==> config.mk <==
export PLATFORM = asap7
export DESIGN_NAME = dm_arbiter_flat
export DESIGN_NICKNAME = d
export VERILOG_FILES = /design/src/rtl/dm_arbiter_pkg.sv /design/src/rtl/dm_arbiter_if.sv /design/src/rtl/dm_arbiter_rd_return.sv /design/src/rtl/dm_arbiter.sv /design/src/flat_wrapper.sv
export SDC_FILE = /design/constraint.sdc
export NUM_CORES = 1
export LEC_CHECK = 0
export ABC_AREA = 1
export BUFFER_PORTS_ARGS = -buffer_cell BUFx3_ASAP7_75t_R
export CAP_MARGIN = 0
export CORE_ASPECT_RATIO = 0.5
export CORE_MARGIN = 2
export CORE_UTILIZATION = 54
export CORNER = BC
export DETAILED_ROUTE_END_ITERATION = 8
export GPL_ROUTABILITY_DRIVEN = 0
export HOLD_SLACK_MARGIN = 3.0
export PLACE_DENSITY = 0.92
export RECOVER_POWER = 100
export SLEW_MARGIN = 10
export SYNTH_ARGS = -nofsm -noshare
export SYNTH_HDL_FRONTEND = slang
export SYNTH_SLANG_ARGS = --single-unit
==> constraint.sdc <==
# times in ps, capacitances in fF
create_clock -name i_clk -period 220 [get_ports i_clk]
set_clock_uncertainty 15 [all_clocks]
set_input_delay 22 -clock i_clk [delete_from_list [all_inputs] [get_ports i_clk]]
set_output_delay 22 -clock i_clk [all_outputs]
set_load 10 [all_outputs]
==> src/rtl/dm_arbiter_pkg.sv <==
// Shared types and constants for the data-memory arbiter of the dual-issue cpu.
// Word-address/data widths, arbiter FSM state type and the per-pipe request bundle.
package dm_arbiter_pkg;

    localparam int unsigned AW = 9;
    localparam int unsigned DW = 16;

    typedef enum logic [0:0] {
        StIdle,
        StP1Turn
    } dm_arb_state_t;

    typedef struct packed {
        logic          req;
        logic          write;
        logic [AW-1:0] addr;
        logic [DW-1:0] wdata;
    } dm_req_t;

    // Both pipes present a request to the same word this cycle.
    function automatic logic same_word(input dm_req_t a, input dm_req_t b);
        return a.req && b.req && (a.addr == b.addr);
    endfunction

endpackage

==> src/rtl/dm_arbiter_if.sv <==
// Bundle of the two MEM-stage DM ports, the pipeline stall and the DM macro port.
// slave = arbiter side, master = pipeline + memory side.
interface dm_arbiter_if;
    import dm_arbiter_pkg::*;

    logic          p0_req;
    logic          p0_write_mem;
    logic [AW-1:0] p0_maddr;
    logic [DW-1:0] p0_wdata;
    logic [DW-1:0] p0_rdata;
    logic          p0_rvalid;

    logic          p1_req;
    logic          p1_write_mem;
    logic [AW-1:0] p1_maddr;
    logic [DW-1:0] p1_wdata;
    logic [DW-1:0] p1_rdata;
    logic          p1_rvalid;

    logic          stall;

    logic [AW-1:0] mem_addr;
    logic [DW-1:0] mem_wdata;
    logic          mem_write;
    logic          mem_en;
    logic [DW-1:0] mem_rdata;

    modport slave (
        input  p0_req, p0_write_mem, p0_maddr, p0_wdata,
        input  p1_req, p1_write_mem, p1_maddr, p1_wdata,
        input  mem_rdata,
        output p0_rdata, p0_rvalid, p1_rdata, p1_rvalid,
        output stall, mem_addr, mem_wdata, mem_write, mem_en
    );

    modport master (
        output p0_req, p0_write_mem, p0_maddr, p0_wdata,
        output p1_req, p1_write_mem, p1_maddr, p1_wdata,
        output mem_rdata,
        input  p0_rdata, p0_rvalid, p1_rdata, p1_rvalid,
        input  stall, mem_addr, mem_wdata, mem_write, mem_en
    );

endinterface

==> src/rtl/dm_arbiter_rd_return.sv <==
// Per-pipe read-return register: pulses rvalid the cycle after a read (or forward) is issued
// and holds the last returned word until that pipe's next read completes.
module dm_arbiter_rd_return
    import dm_arbiter_pkg::*;
(
    input  logic          i_clk,
    input  logic          i_rst_n,
    input  logic          i_rd,
    input  logic          i_fwd,
    input  logic [DW-1:0] i_fwd_data,
    input  logic [DW-1:0] i_mem_rdata,
    output logic [DW-1:0] o_rdata,
    output logic          o_rvalid
);

    logic          r_valid;
    logic          r_fwd;
    logic [DW-1:0] r_fwd_data;
    logic [DW-1:0] r_hold;
    logic [DW-1:0] w_ret_data;

    // The DM output only exists in the return cycle, so it bypasses the hold register then.
    assign w_ret_data = r_fwd ? r_fwd_data : i_mem_rdata;
    assign o_rdata    = r_valid ? w_ret_data : r_hold;
    assign o_rvalid   = r_valid;

    always_ff @(posedge i_clk or negedge i_rst_n) begin
        if (!i_rst_n) begin
            r_valid    <= 1'b0;
            r_fwd      <= 1'b0;
            r_fwd_data <= '0;
            r_hold     <= '0;
        end else begin
            r_valid <= i_rd | i_fwd;
            r_fwd   <= i_fwd;
            if (i_fwd) begin
                r_fwd_data <= i_fwd_data;
            end
            if (r_valid) begin
                r_hold <= w_ret_data;
            end
        end
    end

endmodule

==> src/rtl/dm_arbiter.sv <==
// Arbitrates the p0/p1 MEM-stage ports onto one single-ported synchronous DM.
// Conflicting pairs are serialised p0 then p1 with one stall cycle; same-word pairs are merged.
module dm_arbiter
    import dm_arbiter_pkg::*;
(
    input  logic  i_clk,
    input  logic  i_rst_n,
    dm_arbiter_if.slave bus
);

    dm_arb_state_t r_state;
    dm_arb_state_t w_state_d;

    dm_req_t       w_p0;
    dm_req_t       w_p1;

    logic          w_en;
    logic          w_we;
    logic [AW-1:0] w_addr;
    logic [DW-1:0] w_wdata;
    logic          w_stall;
    logic          w_p0_rd;
    logic          w_p1_rd;
    logic          w_p1_fwd;

    assign w_p0 = '{req: bus.p0_req, write: bus.p0_write_mem, addr: bus.p0_maddr,
                    wdata: bus.p0_wdata};
    assign w_p1 = '{req: bus.p1_req, write: bus.p1_write_mem, addr: bus.p1_maddr,
                    wdata: bus.p1_wdata};

    always_ff @(posedge i_clk or negedge i_rst_n) begin
        if (!i_rst_n) begin
            r_state <= StIdle;
        end else begin
            r_state <= w_state_d;
        end
    end

    always_comb begin
        w_state_d = r_state;
        w_en      = 1'b0;
        w_we      = 1'b0;
        w_addr    = w_p0.addr;
        w_wdata   = w_p0.wdata;
        w_stall   = 1'b0;
        w_p0_rd   = 1'b0;
        w_p1_rd   = 1'b0;
        w_p1_fwd  = 1'b0;

        unique case (r_state)
            StIdle: begin
                if (same_word(w_p0, w_p1)) begin
                    w_en   = 1'b1;
                    w_addr = w_p0.addr;
                    unique case ({w_p0.write, w_p1.write})
                        2'b00: begin
                            w_p0_rd = 1'b1;
                            w_p1_rd = 1'b1;
                        end
                        2'b01: begin
                            // DM is read-before-write: p0 sees the old word.
                            w_we    = 1'b1;
                            w_wdata = w_p1.wdata;
                            w_p0_rd = 1'b1;
                        end
                        2'b10: begin
                            w_we     = 1'b1;
                            w_wdata  = w_p0.wdata;
                            w_p1_fwd = 1'b1;
                        end
                        default: begin
                            // p1 is younger, so its write is the one that survives.
                            w_we    = 1'b1;
                            w_wdata = w_p1.wdata;
                        end
                    endcase
                end else if (w_p0.req) begin
                    w_en    = 1'b1;
                    w_we    = w_p0.write;
                    w_addr  = w_p0.addr;
                    w_wdata = w_p0.wdata;
                    w_p0_rd = !w_p0.write;
                    if (w_p1.req) begin
                        w_stall   = 1'b1;
                        w_state_d = StP1Turn;
                    end
                end else if (w_p1.req) begin
                    w_en    = 1'b1;
                    w_we    = w_p1.write;
                    w_addr  = w_p1.addr;
                    w_wdata = w_p1.wdata;
                    w_p1_rd = !w_p1.write;
                end
            end
            StP1Turn: begin
                // p0 was served last cycle; its repeated request is ignored.
                w_state_d = StIdle;
                if (w_p1.req) begin
                    w_en    = 1'b1;
                    w_we    = w_p1.write;
                    w_addr  = w_p1.addr;
                    w_wdata = w_p1.wdata;
                    w_p1_rd = !w_p1.write;
                end
            end
            default: begin
                w_state_d = StIdle;
            end
        endcase

        // No DM access or stall may escape while reset is asserted.
        if (!i_rst_n) begin
            w_en     = 1'b0;
            w_we     = 1'b0;
            w_stall  = 1'b0;
            w_p0_rd  = 1'b0;
            w_p1_rd  = 1'b0;
            w_p1_fwd = 1'b0;
        end
    end

    assign bus.mem_en    = w_en;
    assign bus.mem_write = w_we;
    assign bus.mem_addr  = w_addr;
    assign bus.mem_wdata = w_wdata;
    assign bus.stall     = w_stall;

    dm_arbiter_rd_return u_p0_ret (
        .i_clk       (i_clk),
        .i_rst_n     (i_rst_n),
        .i_rd        (w_p0_rd),
        .i_fwd       (1'b0),
        .i_fwd_data  (w_p0.wdata),
        .i_mem_rdata (bus.mem_rdata),
        .o_rdata     (bus.p0_rdata),
        .o_rvalid    (bus.p0_rvalid)
    );

    dm_arbiter_rd_return u_p1_ret (
        .i_clk       (i_clk),
        .i_rst_n     (i_rst_n),
        .i_rd        (w_p1_rd),
        .i_fwd       (w_p1_fwd),
        .i_fwd_data  (w_p0.wdata),
        .i_mem_rdata (bus.mem_rdata),
        .o_rdata     (bus.p1_rdata),
        .o_rvalid    (bus.p1_rvalid)
    );

endmodule

==> src/flat_wrapper.sv <==
// flat-port wrapper written by rule: the top's interface ports become plain ports
module dm_arbiter_flat import dm_arbiter_pkg::*;
  (i_clk, i_rst_n, bus_p0_req, bus_p0_write_mem, bus_p0_maddr, bus_p0_wdata, bus_p1_req, bus_p1_write_mem, bus_p1_maddr, bus_p1_wdata, bus_mem_rdata, bus_p0_rdata, bus_p0_rvalid, bus_p1_rdata, bus_p1_rvalid, bus_stall, bus_mem_addr, bus_mem_wdata, bus_mem_write, bus_mem_en);
  dm_arbiter_if bus_i ();
  input  logic i_clk;
  input  logic i_rst_n;
  input wire logic [$bits(bus_i.p0_req)-1:0] bus_p0_req;
  input wire logic [$bits(bus_i.p0_write_mem)-1:0] bus_p0_write_mem;
  input wire logic [$bits(bus_i.p0_maddr)-1:0] bus_p0_maddr;
  input wire logic [$bits(bus_i.p0_wdata)-1:0] bus_p0_wdata;
  input wire logic [$bits(bus_i.p1_req)-1:0] bus_p1_req;
  input wire logic [$bits(bus_i.p1_write_mem)-1:0] bus_p1_write_mem;
  input wire logic [$bits(bus_i.p1_maddr)-1:0] bus_p1_maddr;
  input wire logic [$bits(bus_i.p1_wdata)-1:0] bus_p1_wdata;
  input wire logic [$bits(bus_i.mem_rdata)-1:0] bus_mem_rdata;
  output wire logic [$bits(bus_i.p0_rdata)-1:0] bus_p0_rdata;
  output wire logic [$bits(bus_i.p0_rvalid)-1:0] bus_p0_rvalid;
  output wire logic [$bits(bus_i.p1_rdata)-1:0] bus_p1_rdata;
  output wire logic [$bits(bus_i.p1_rvalid)-1:0] bus_p1_rvalid;
  output wire logic [$bits(bus_i.stall)-1:0] bus_stall;
  output wire logic [$bits(bus_i.mem_addr)-1:0] bus_mem_addr;
  output wire logic [$bits(bus_i.mem_wdata)-1:0] bus_mem_wdata;
  output wire logic [$bits(bus_i.mem_write)-1:0] bus_mem_write;
  output wire logic [$bits(bus_i.mem_en)-1:0] bus_mem_en;
  assign bus_i.p0_req = bus_p0_req;
  assign bus_i.p0_write_mem = bus_p0_write_mem;
  assign bus_i.p0_maddr = bus_p0_maddr;
  assign bus_i.p0_wdata = bus_p0_wdata;
  assign bus_i.p1_req = bus_p1_req;
  assign bus_i.p1_write_mem = bus_p1_write_mem;
  assign bus_i.p1_maddr = bus_p1_maddr;
  assign bus_i.p1_wdata = bus_p1_wdata;
  assign bus_i.mem_rdata = bus_mem_rdata;
  assign bus_p0_rdata = bus_i.p0_rdata;
  assign bus_p0_rvalid = bus_i.p0_rvalid;
  assign bus_p1_rdata = bus_i.p1_rdata;
  assign bus_p1_rvalid = bus_i.p1_rvalid;
  assign bus_stall = bus_i.stall;
  assign bus_mem_addr = bus_i.mem_addr;
  assign bus_mem_wdata = bus_i.mem_wdata;
  assign bus_mem_write = bus_i.mem_write;
  assign bus_mem_en = bus_i.mem_en;
  dm_arbiter u_core (.i_clk(i_clk), .i_rst_n(i_rst_n), .bus(bus_i));
endmodule
==> metrics.cfg, run 1 <==
[run_status]
run_status=finished, violations left
violations=negative setup slack

[global_routing]
grtUsageTotal=0.0934
first_global_vias=5259
grt_max_degree=53
overflow=0
grt_pass1_wl_mm=2.72

[timing]
worst_slack_ps=-15.3
slew_violations=0
period_needed_ps=235
hold_viol=0
setup_violations=58
tightestPinTransition_ps=174
period_share=1.07
setup_tns_ps=-323
fmax_mhz=4250
slew_headroom=0.457
rsz0062_at_grt=true
hold_slack_ps=5.13

[final_layout]
syn_to_final_growth_pct=46.8
final_common_cell=BUFx3
num_antenna_cells=0
drive_gt1_frac=0.521
nets=841
layout_common_cells=BUFx3, BUFx2, AND2x2
fin_cells=824
n_fill_cell=383

[logic_synthesis]
syn_inst=470
synth_area_um2=62.0
ys.warnings.count=1
syn_area_per_cell_um2=0.132
ys.flop_type=DFFASRHQNx1
ys_ff_latch=52
ys_seq_area_frac=0.318
synthArstFlopShare=1.00
synth_cell_types=32

[setup_path]
cp.arrival_ps=198
path_max_fanout=5
crit_family=flip-flops
worstSetupPathType=reg -> out
crit_chain=BUFx3, AND2x4, INVx4, AND3x1, AO21x1, BUFx6f
cp.required_ps=183
crit_buf_inv=3
slowest_delay_ps=54
critPathCaptureType=output pin
worstSetupStartpointType=register
cp_slowest_cell=DFFASRHQNx1

[cts]
clkTransAtPathRegs_ps=21
htreeDepth=2
cts_sinks=52
cts_tree=done
root_buffer=BUFx4
clk-insertion-delay-late_ps=44
numCtsBuffers=5
clk_path_buf_depth=2

[floorplanning]
core_region_area_um2=110
dieArea_um2=222
dieHeight_um=11.6
fp.dieW_um=19.2
rows=27
start_util=0.564
ios=134

[placement]
port_buffers=133
dp_cells=701
hpwl_mm=1.23

[detailed_routing]
dr.pass1.iters=4
wl_per_cell_um=2.33
viasPerCell=7.00
route.vias.total=5772
routed_wl_mm=1.92
drtIter0Drc=144
route.detailed.drc=0
ant_nets=0

[power]
powerDensity_nw_per_um2=14300
p_leak_nw=56.6
ir_worst_vdd_uv=7150

[run]
cap_violations=0

[hold_path]
holdCritPathClass=in -> reg

==> flip-flops by register name, summed over array words and instances (netlist names) <==
signal                      flops
u_core.r_state                  1
u_core.u_p0_ret.o_rvalid        1
u_core.u_p0_ret.r_hold         16
u_core.u_p1_ret.o_rvalid        1
u_core.u_p1_ret.r_fwd           1
u_core.u_p1_ret.r_fwd_data     16
u_core.u_p1_ret.r_hold         16
==> repair_timing <==
| item | in CTS | in global routing |
|---|---|---|
| endpoints found under the setup margin | 31 | 69 |
| hold endpoints to repair | 102 | 0 |
| hold buffers | 98 | 0 |
| gates cloned | 2 | 2 |
| pin swaps | 3 | 18 |
| resized for setup | 53 | 72 |
| setup buffers | 14 | 1 |
==> stage by stage <==
| stage | instance area, um2 | util | worst slack, ps | power, mW |
|---|---|---|---|---|
| floorplan | 64.2 | - | 13.2 | 0.796 |
| global placement | 77.3 | 0.704 | 7.51 | 0.983 |
| detailed placement | 77.3 | 0.704 | 2.90 | 0.989 |
| CTS | 88.2 | 0.803 | -9.51 | 1.26 |
| global route | 91.0 | 0.829 | -18.7 | 1.33 |
| finish | 91.0 | 0.829 | -15.3 | 1.30 |
==> path summary, 6_finish.rpt <==
path | startpoint | end | slack (ps) | cells past startpoint
max reg2reg | u_core.r_state | u_core.u_p1_ret.r_fwd_data[11] | 5 | 7
min | bus_p0_wdata[0] | u_core.u_p1_ret.r_fwd_data[0] | 5 | 5
max | u_core.r_state | bus_mem_addr[6] | -15 | 6
max in group asynchronous | i_rst_n | u_core.u_p0_ret.r_hold[5] | 130 | 3
min reg2reg | u_core.u_p1_ret.r_hold[15] | u_core.u_p1_ret.r_hold[15] | 24 | 1
min in group asynchronous | i_rst_n | u_core.r_state | 23 | 3
==> routing by layer <==
| metal | track usage | vias to the layer above | routed length, um |
|---|---|---|---|
| M7 | 0 | - | 0 |
| M6 | 0 | 0 | 0 |
| M5 | 0.0296 | 2 | 112 |
| M4 | 0.0319 | 131 | 230 |
| M3 | 0.201 | 498 | 993 |
| M2 | 0.189 | 3064 | 579 |
| M1 | - | 2077 | - |
==> worst register-to-register path: stages (launching register included) <==
cell,delay (ps)
DFFASRHQNx1,54
BUFx6f,20
BUFx6f,13
BUFx6f,12
AND4x1,32
BUFx6f,26
NAND3x1,19
NAND2x2,13
==> cell type report <==
type | count | area (um2) | area share
multi-input cells | 355 | 39.2 | 0.430
repair buffers | 273 | 25.9 | 0.285
clock inverters | 1 | 0.0875 | 0.000961
clock buffers | 7 | 0.758 | 0.00833
inverters | 29 | 1.44 | 0.0159
tie cells | 52 | 2.27 | 0.0250
flip-flops and latches | 52 | 19.7 | 0.217
repair inverters | 1 | 0.0875 | 0.000961
well taps | 54 | 1.57 | 0.0173
==> kinds of logic after synthesis <==
logic type / synth area share
flops: 0.318
xor+xnor: 0.0409
other cells: 0.000706
buf+inv: 0.0668
simple gates: 0.325
compound gates: 0.249
==> power breakdown <==
group          leakage [nW]  total (mW)  switching, mW  internal, mW
Clock                 0.641       0.200          0.116        0.0841
Combinational          50.2       0.759          0.445         0.313
Sequential             5.80       0.345         0.0220         0.323
Total                  56.6        1.30          0.584         0.720
==> synth_stat cells, types with 2 or more instances <==
library cell   n  area share
AOI21x1       33       0.062
INVx1         27       0.019
XNOR2x1        4       0.011
NOR3x1         3      0.0078
BUFx3          4      0.0056
AOI22x1       16       0.038
OA21x2         2      0.0033
AO21x1        58       0.082
BUFx2         25       0.029
NOR2x1        20       0.028
AND2x2        66       0.093
XOR2x2         2      0.0052
NAND2x1       52       0.073
XNOR2x2        4       0.010
NOR2x2         3      0.0071
AND3x1        15       0.021
DFFASRHQNx1   52        0.32
OAI21x1       34       0.064
NAND2x2       17       0.040
NAND3x1       17       0.044
XOR2x1         5       0.014
Note: power is estimated with default switching activity, not from simulation.
==> run 2, diff against run 1 <==
- CORE_MARGIN: 2 -> unset
==> run 2 against run 1 <==
Net effect:
- the run still ends with negative setup slack unresolved
- final cell count is 0.73% lower
- non-clock buffer count is 5 lower
- first-iteration DRC count is 35% lower
- sequential cell count stayed put
- combinational power is 4.6% lower
- worst setup slack better by 8.7 ps
- utilization is 2.5 points lower
- routed wire length is 13% lower
- die area is 26% lower
- critical path type unchanged
- critical endpoint is now bus_mem_wdata[0]
- largest cell class unchanged
- largest power group unchanged
==> metrics.cfg, run 2 (synthesis results as in run 1) <==
[cts]
clk-insertion-delay-late_ps=46  ; +2 ps
numCtsBuffers=5  ; unchanged
root_buffer=BUFx4
cts_tree=done
clk_path_buf_depth=2  ; unchanged
cts_sinks=52  ; unchanged
clkTransAtPathRegs_ps=26  ; +5 ps
htreeDepth=2  ; unchanged

[timing]
fmax_mhz=4410  ; +3.9%
slew_headroom=0.441  ; -0.0167
slew_violations=0  ; unchanged
worst_slack_ps=-6.61  ; +8.73 ps
period_share=1.03  ; -0.0397
period_needed_ps=227  ; -8.73 ps
rsz0062_at_grt=true
setup_violations=26  ; -55%
hold_viol=0  ; unchanged
tightestPinTransition_ps=179  ; +5.36 ps
setup_tns_ps=-95.0  ; +228 ps

[detailed_routing]
wl_per_cell_um=2.03  ; -13%
dr.pass1.iters=4  ; unchanged
m2Wirelength_um=517  ; -11%
routed_wl_mm=1.66  ; -13%
drtIter0Drc=93  ; -35%
route.vias.total=5612  ; -2.8%
route.detailed.drc=0  ; unchanged
wl_m4_um=190  ; -17%
routed-wl-m3_um=863  ; -13%
ant_nets=0  ; unchanged
viasPerCell=6.86  ; -2.1%

[final_layout]
fin_util=0.804  ; -0.0248
final_common_cell=BUFx3
reg.largest.list=u_core.u_p0_ret.r_hold (16), u_core.u_p1_ret.r_fwd_data (16), u_core.u_p1_ret.r_hold (16)
num_antenna_cells=0  ; unchanged
layout_common_cells=BUFx3, BUFx2, AND2x2
drive_gt1_frac=0.513  ; -0.00769
fin_cells=818  ; -0.73%
syn_to_final_growth_pct=42.9
nets=835  ; -0.71%
finalInstanceArea_um2=88.6  ; -2.6%

[power]
p_leak_nw=53.8  ; -4.9%
powerDensity_nw_per_um2=14200  ; -0.79%
ir_worst_vdd_uv=6180  ; -14%

[setup_path]
slowest_delay_ps=50  ; -4 ps
cp_common_cell=BUFx6f
critPathCaptureType=output pin
crit_start=u_core.r_state
path_max_fanout=8  ; +3
r2r-start=u_core.r_state
cp_slowest_cell=DFFASRHQNx1
cp.required_ps=183  ; about the same
worstSetupPathType=reg -> out
crit_chain=BUFx6f, INVx2, BUFx6f, NAND2x1, OAI21x1, BUFx6f
worstSetupStartpointType=register
cp.arrival_ps=190  ; -9 ps

[global_routing]
grt_max_degree=52  ; -1.9%
use_m4=0.0324  ; +0.000455
first_global_vias=5356  ; +1.8%
grt_pass1_wl_mm=2.50  ; -8.2%
grtUsageTotal=0.116  ; +0.0228
grt_busiest_layer=M3
m3_usage=0.260  ; +0.0584
m2_usage=0.235  ; +0.0463
overflow=0  ; unchanged

[run_status]
run_status=finished, violations left
violations=negative setup slack

[placement]
dp_cells=701  ; unchanged
port_buffers=133  ; unchanged
hpwl_mm=1.05  ; -15%
place_ws_ps=8.56  ; +5.66 ps
post_dp_cell_area_um2=77.4  ; +0.15%

[hold_path]
holdCritPathClass=in -> reg
min-delay-start=bus_mem_rdata[12]

[floorplanning]
ios=134  ; unchanged
dieArea_um2=164  ; -26%
core_region_area_um2=110  ; +0.36%
fp.dieW_um=17.2  ; -10%
start_util=0.562  ; -0.00202
dieHeight_um=9.58  ; -17%
rows=27  ; unchanged

[run]
cap_violations=0  ; unchanged

-- run 2: cell types whose count changed in the layout (fill, tap and decap cells not counted), sizes merged --
| cell | change |
|---|---|
| BUF | -6 |
-- run 2: per-layer routing --
| metal | part of all wire | vias up |
|---|---|---|
| M7 | 0 | - |
| M6 | 0 | 0 |
| M5 | 0.052 | 0 |
| M4 | 0.11 | 107 |
| M3 | 0.52 | 455 |
| M2 | 0.31 | 2985 |
| M1 | - | 2065 |
-- run 2: timing repair --
action,4_1_cts,5_1_grt
setup buffers,4,2
hold endpoints to repair,102,0
hold buffers,102,0
setup endpoints to repair,25,59
resized for setup,45,26
cloned,0,1
pin swaps,2,7
-- run 2: stage by stage --
stage	hold slack [ps]	power, mW
after floorplan	-9.90	0.796
after global placement	5.88	0.977
after detailed placement	6.10	0.982
after CTS	3.16	1.24
after global routing	4.09	1.29
final	4.55	1.26
-- run 2: worst paths after layout --
| check | end | slack, ps | depth (start not counted) |
|---|---|---|---|
| worst max-delay path | bus_mem_wdata[0] | -7 | 6 |
| worst min-delay path | u_core.u_p1_ret.r_hold[12] | 5 | 5 |
| min in group asynchronous | u_core.r_state | 15 | 6 |
| worst max register to register | u_core.u_p1_ret.r_fwd_data[10] | 10 | 6 |
| worst min register to register | u_core.u_p1_ret.r_hold[7] | 24 | 1 |
| max in group asynchronous | u_core.u_p0_ret.r_hold[13] | 108 | 5 |
-- run 2: cell type report --
class,count,area (um2)
Tap cell,54,1.57
Sequential cell,52,19.7
Clock buffer,6,0.583
Fill cell,443,21.6
Clock inverter,2,0.190
Inverter,29,1.40
Tie cell,52,2.27
Timing Repair Buffer,268,24.0
Multi-Input combinational cell,355,38.8
-- run 2: report_power, final --
group,internal (mW),switching [mW],total [mW]
logic,0.292,0.432,0.724
registers,0.323,0.0218,0.345
clock network,0.0679,0.123,0.191
-- run 2: critical path, delay by kind of cell (launching register included) --
kind	cells	cell delay, ps
buffers and inverters	4	63
flip-flops	1	50
AND/OR/NAND/NOR	1	14
AO/OA/AOI/OAI	1	11
==> run 3, diff against run 2 <==
- ABC_AREA: 1 -> unset
- BUFFER_PORTS_ARGS: -buffer_cell BUFx3_ASAP7_75t_R -> unset
- DONT_BUFFER_PORTS: unset -> 1
- PLACE_DENSITY: 0.92 -> 0.82
==> run 3 against run 2 <==
Net effect:
- the run still ends with negative setup slack unresolved
- final cell count shrank 26%
- sequential power is 3% higher
- register-to-register slack worse by 7 ps
- critical endpoint is now bus_mem_wdata[12]
- largest power group unchanged
==> metrics.cfg, run 3 <==
[run_status]
run_status=finished, violations left
violations=negative setup slack

[run]
cap_violations=0  ; unchanged

[timing]
period_share=1.12  ; +0.0914
worst_slack_ps=-26.7  ; -20.1 ps
slew_headroom=0.539  ; +0.0982
period_needed_ps=247  ; +20.1 ps
fmax_mhz=4050  ; -8.2%
setup_violations=59  ; +130%
rsz0062_at_grt=true
slew_violations=0  ; unchanged
hold_viol=0  ; unchanged
tightestPinTransition_ps=148  ; -31.4 ps

[final_layout]
multi_input_area_um2=31.5  ; -19%
num_antenna_cells=0  ; unchanged
nets=625  ; -25%
fin_util=0.680  ; -0.124
n_fill_cell=472  ; +6.5%
seq_area_um2=19.7  ; unchanged
syn_to_final_growth_pct=23.9
final_common_cell=BUFx2
drive_gt1_frac=0.500  ; -0.0131
finalInstanceArea_um2=67.8  ; -24%
reg.largest.list=u_core.u_p0_ret.r_hold (16), u_core.u_p1_ret.r_fwd_data (16), u_core.u_p1_ret.r_hold (16)
layout_common_cells=BUFx2, DFFASRHQNx1, TIEHIx1

[power]
powerDensity_nw_per_um2=15900  ; +12%
p_leak_nw=40.5  ; -25%
ir_worst_vdd_uv=4740  ; -23%

[cts]
clk_path_buf_depth=2  ; unchanged
root_buffer=BUFx4
clkTransAtPathRegs_ps=22  ; -4 ps
numCtsBuffers=5  ; unchanged
cts_sinks=52  ; unchanged
cts_tree=done
clk-insertion-delay-late_ps=44  ; -2 ps
htreeDepth=2  ; unchanged

[detailed_routing]
viasPerCell=7.95  ; +16%
drtIter0Drc=137  ; +47%
wl_per_cell_um=2.40  ; +18%
top_layer=M5
routed-wl-m3_um=640  ; -26%
ant_nets=0  ; unchanged
dr.pass1.iters=4  ; unchanged
m2Wirelength_um=468  ; -9.5%
route.detailed.drc=0  ; unchanged
route.vias.total=4819  ; -14%
wl_m4_um=239  ; +26%
routed_wl_mm=1.46  ; -12%

[logic_synthesis]
syn_inst=405  ; -14%
ys.warnings.count=1  ; unchanged
ys_seq_area_frac=0.360  ; +0.0425
synthArstFlopShare=1.00  ; unchanged
syn_area_per_cell_um2=0.135  ; +2.4%
post-synth-top-area-cell=DFFASRHQNx1
ys_ff_latch=52  ; unchanged
yosysMostFrequentCell=DFFASRHQNx1
synth_cell_types=30  ; -6.3%
synth_common_cells=DFFASRHQNx1, NAND2x1, AND2x2
ys.flop_type=DFFASRHQNx1
synth_top_area_frac=0.360  ; +0.0425
synthTopCellsByArea=DFFASRHQNx1, OA211x2, OR5x1
synth_area_um2=54.7  ; -12%

[global_routing]
grtUsageTotal=0.117  ; +0.000400
grt_pass1_wl_mm=2.19  ; -12%
grt_max_degree=47  ; -9.6%
first_global_vias=4347  ; -19%
overflow=0  ; unchanged

[setup_path]
critPathCaptureType=output pin
worstSetupPathType=reg -> out
cp.arrival_ps=210  ; +20 ps
r2r-start=u_core.r_state
cp.required_ps=183  ; about the same
worstSetupStartpointType=register
rrSetupSlack_ps=2  ; -7 ps
reg2reg_depth=6  ; unchanged
r2r_end=u_core.u_p1_ret.r_fwd_data[5]
path_max_fanout=13  ; +5

[floorplanning]
dieHeight_um=9.12  ; -4.8%
rows=26  ; -3.7%
dieArea_um2=148  ; -9.9%
fp.dieW_um=16.2  ; -5.4%
core_region_area_um2=99.7  ; -9.6%
start_util=0.549  ; -0.0139
ios=134  ; unchanged

[hold_path]
min-delay-start=bus_mem_rdata[8]
holdPathStages=3  ; -2
holdCritPathClass=in -> reg
min_to=u_core.u_p0_ret.r_hold[8]

[placement]
port_buffers=0  ; -100%
place_ws_ps=9.59  ; +1.03 ps
hpwl_um=964  ; -8.1%
post_dp_cell_area_um2=58.9  ; -24%

run 3: cell types whose count changed in the layout (fill, tap and decap cells not counted), sizes merged, moves of 18 or more:
cell	delta
OAI21	-33
NOR2	-22
OA21	+30
OA211	+33
NAND2	-34
BUF	-143
AOI21	-18
AO21	-31
AND2	-33
OR5	+31
run 3: repair_timing:
action / CTS / global route
resized for setup: 26 / 5
cloned: 5 / 0
hold endpoints to repair: 104 / 0
setup buffers: 6 / 3
hold buffers: 87 / 0
endpoints found under the setup margin: 43 / 44
pin swaps: 43 / 11
run 3: cell families (layout without fill, tap and decap cells):
group / count (synthesis) / in the layout / synth area share
other cells: 1 / 52 / 0.000800
buf+inv: 62 / 160 / 0.0722
simple gates: 147 / 147 / 0.259
compound gates: 126 / 126 / 0.258
xor+xnor: 17 / 17 / 0.0504
flops: 52 / 52 / 0.360
run 3: metrics by stage:
| stage | total power, mW | hold WS, ps | std cells | setup TNS [ps] |
|---|---|---|---|---|
| 3_3_place_gp | 0.832 | -9.00 | 499 | 0 |
| 2_1_floorplan | 0.799 | -9.90 | 456 | 0 |
| 3_5_place_dp | 0.836 | -8.89 | 499 | 0 |
| 6_report | 1.08 | 6.11 | 606 | -1073 |
| 5_1_grt | 1.10 | 4.75 | 606 | -1330 |
| 4_1_cts | 1.07 | 4.49 | 605 | -738 |
run 3: worst max-delay path by stage:
| stage | start | endpoint | cells after the start |
|---|---|---|---|
| after floorplan | u_core.u_p1_ret.o_rvalid | bus_p1_rdata[6] | 5 |
| after global placement | bus_p0_maddr[0] | bus_mem_wdata[13] | 4 |
| after detailed placement | bus_p0_maddr[0] | bus_mem_wdata[12] | 4 |
| after CTS | u_core.r_state | bus_mem_addr[2] | 6 |
| after global routing | u_core.r_state | bus_mem_addr[6] | 6 |
| final | u_core.r_state | bus_mem_wdata[12] | 4 |
run 3: worst max-delay path, cell delays in order (launching register included):
cell and delay [ps]:
DFFASRHQNx1 55, INVx2 15, BUFx6f 18, OR5x1 28, OA211x2 42
run 3: cell type report:
class | instances | area share
Tie cell | 52 | 0.0336
Timing Repair Buffer | 126 | 0.161
Tap cell | 52 | 0.0224
Clock inverter | 3 | 0.00323
Sequential cell | 52 | 0.291
Inverter | 26 | 0.0174
Multi-Input combinational cell | 290 | 0.464
Clock buffer | 5 | 0.00753
run 3: layer usage:
metal / vias to the layer above / GRT usage
M3: 486 / 0.221
M4: 122 / 0.0501
M5: 0 / 0.0459
M2: 2490 / 0.255
M7: - / 0
M1: 1721 / -
M6: 0 / 0
run 3: power by group:
| group | internal, mW | leakage, nW | total [mW] | switching (mW) |
|---|---|---|---|---|
| Sequential | 0.335 | 5.93 | 0.357 | 0.0214 |
| Combinational | 0.183 | 34.0 | 0.541 | 0.358 |
| Clock | 0.0625 | 0.527 | 0.179 | 0.117 |
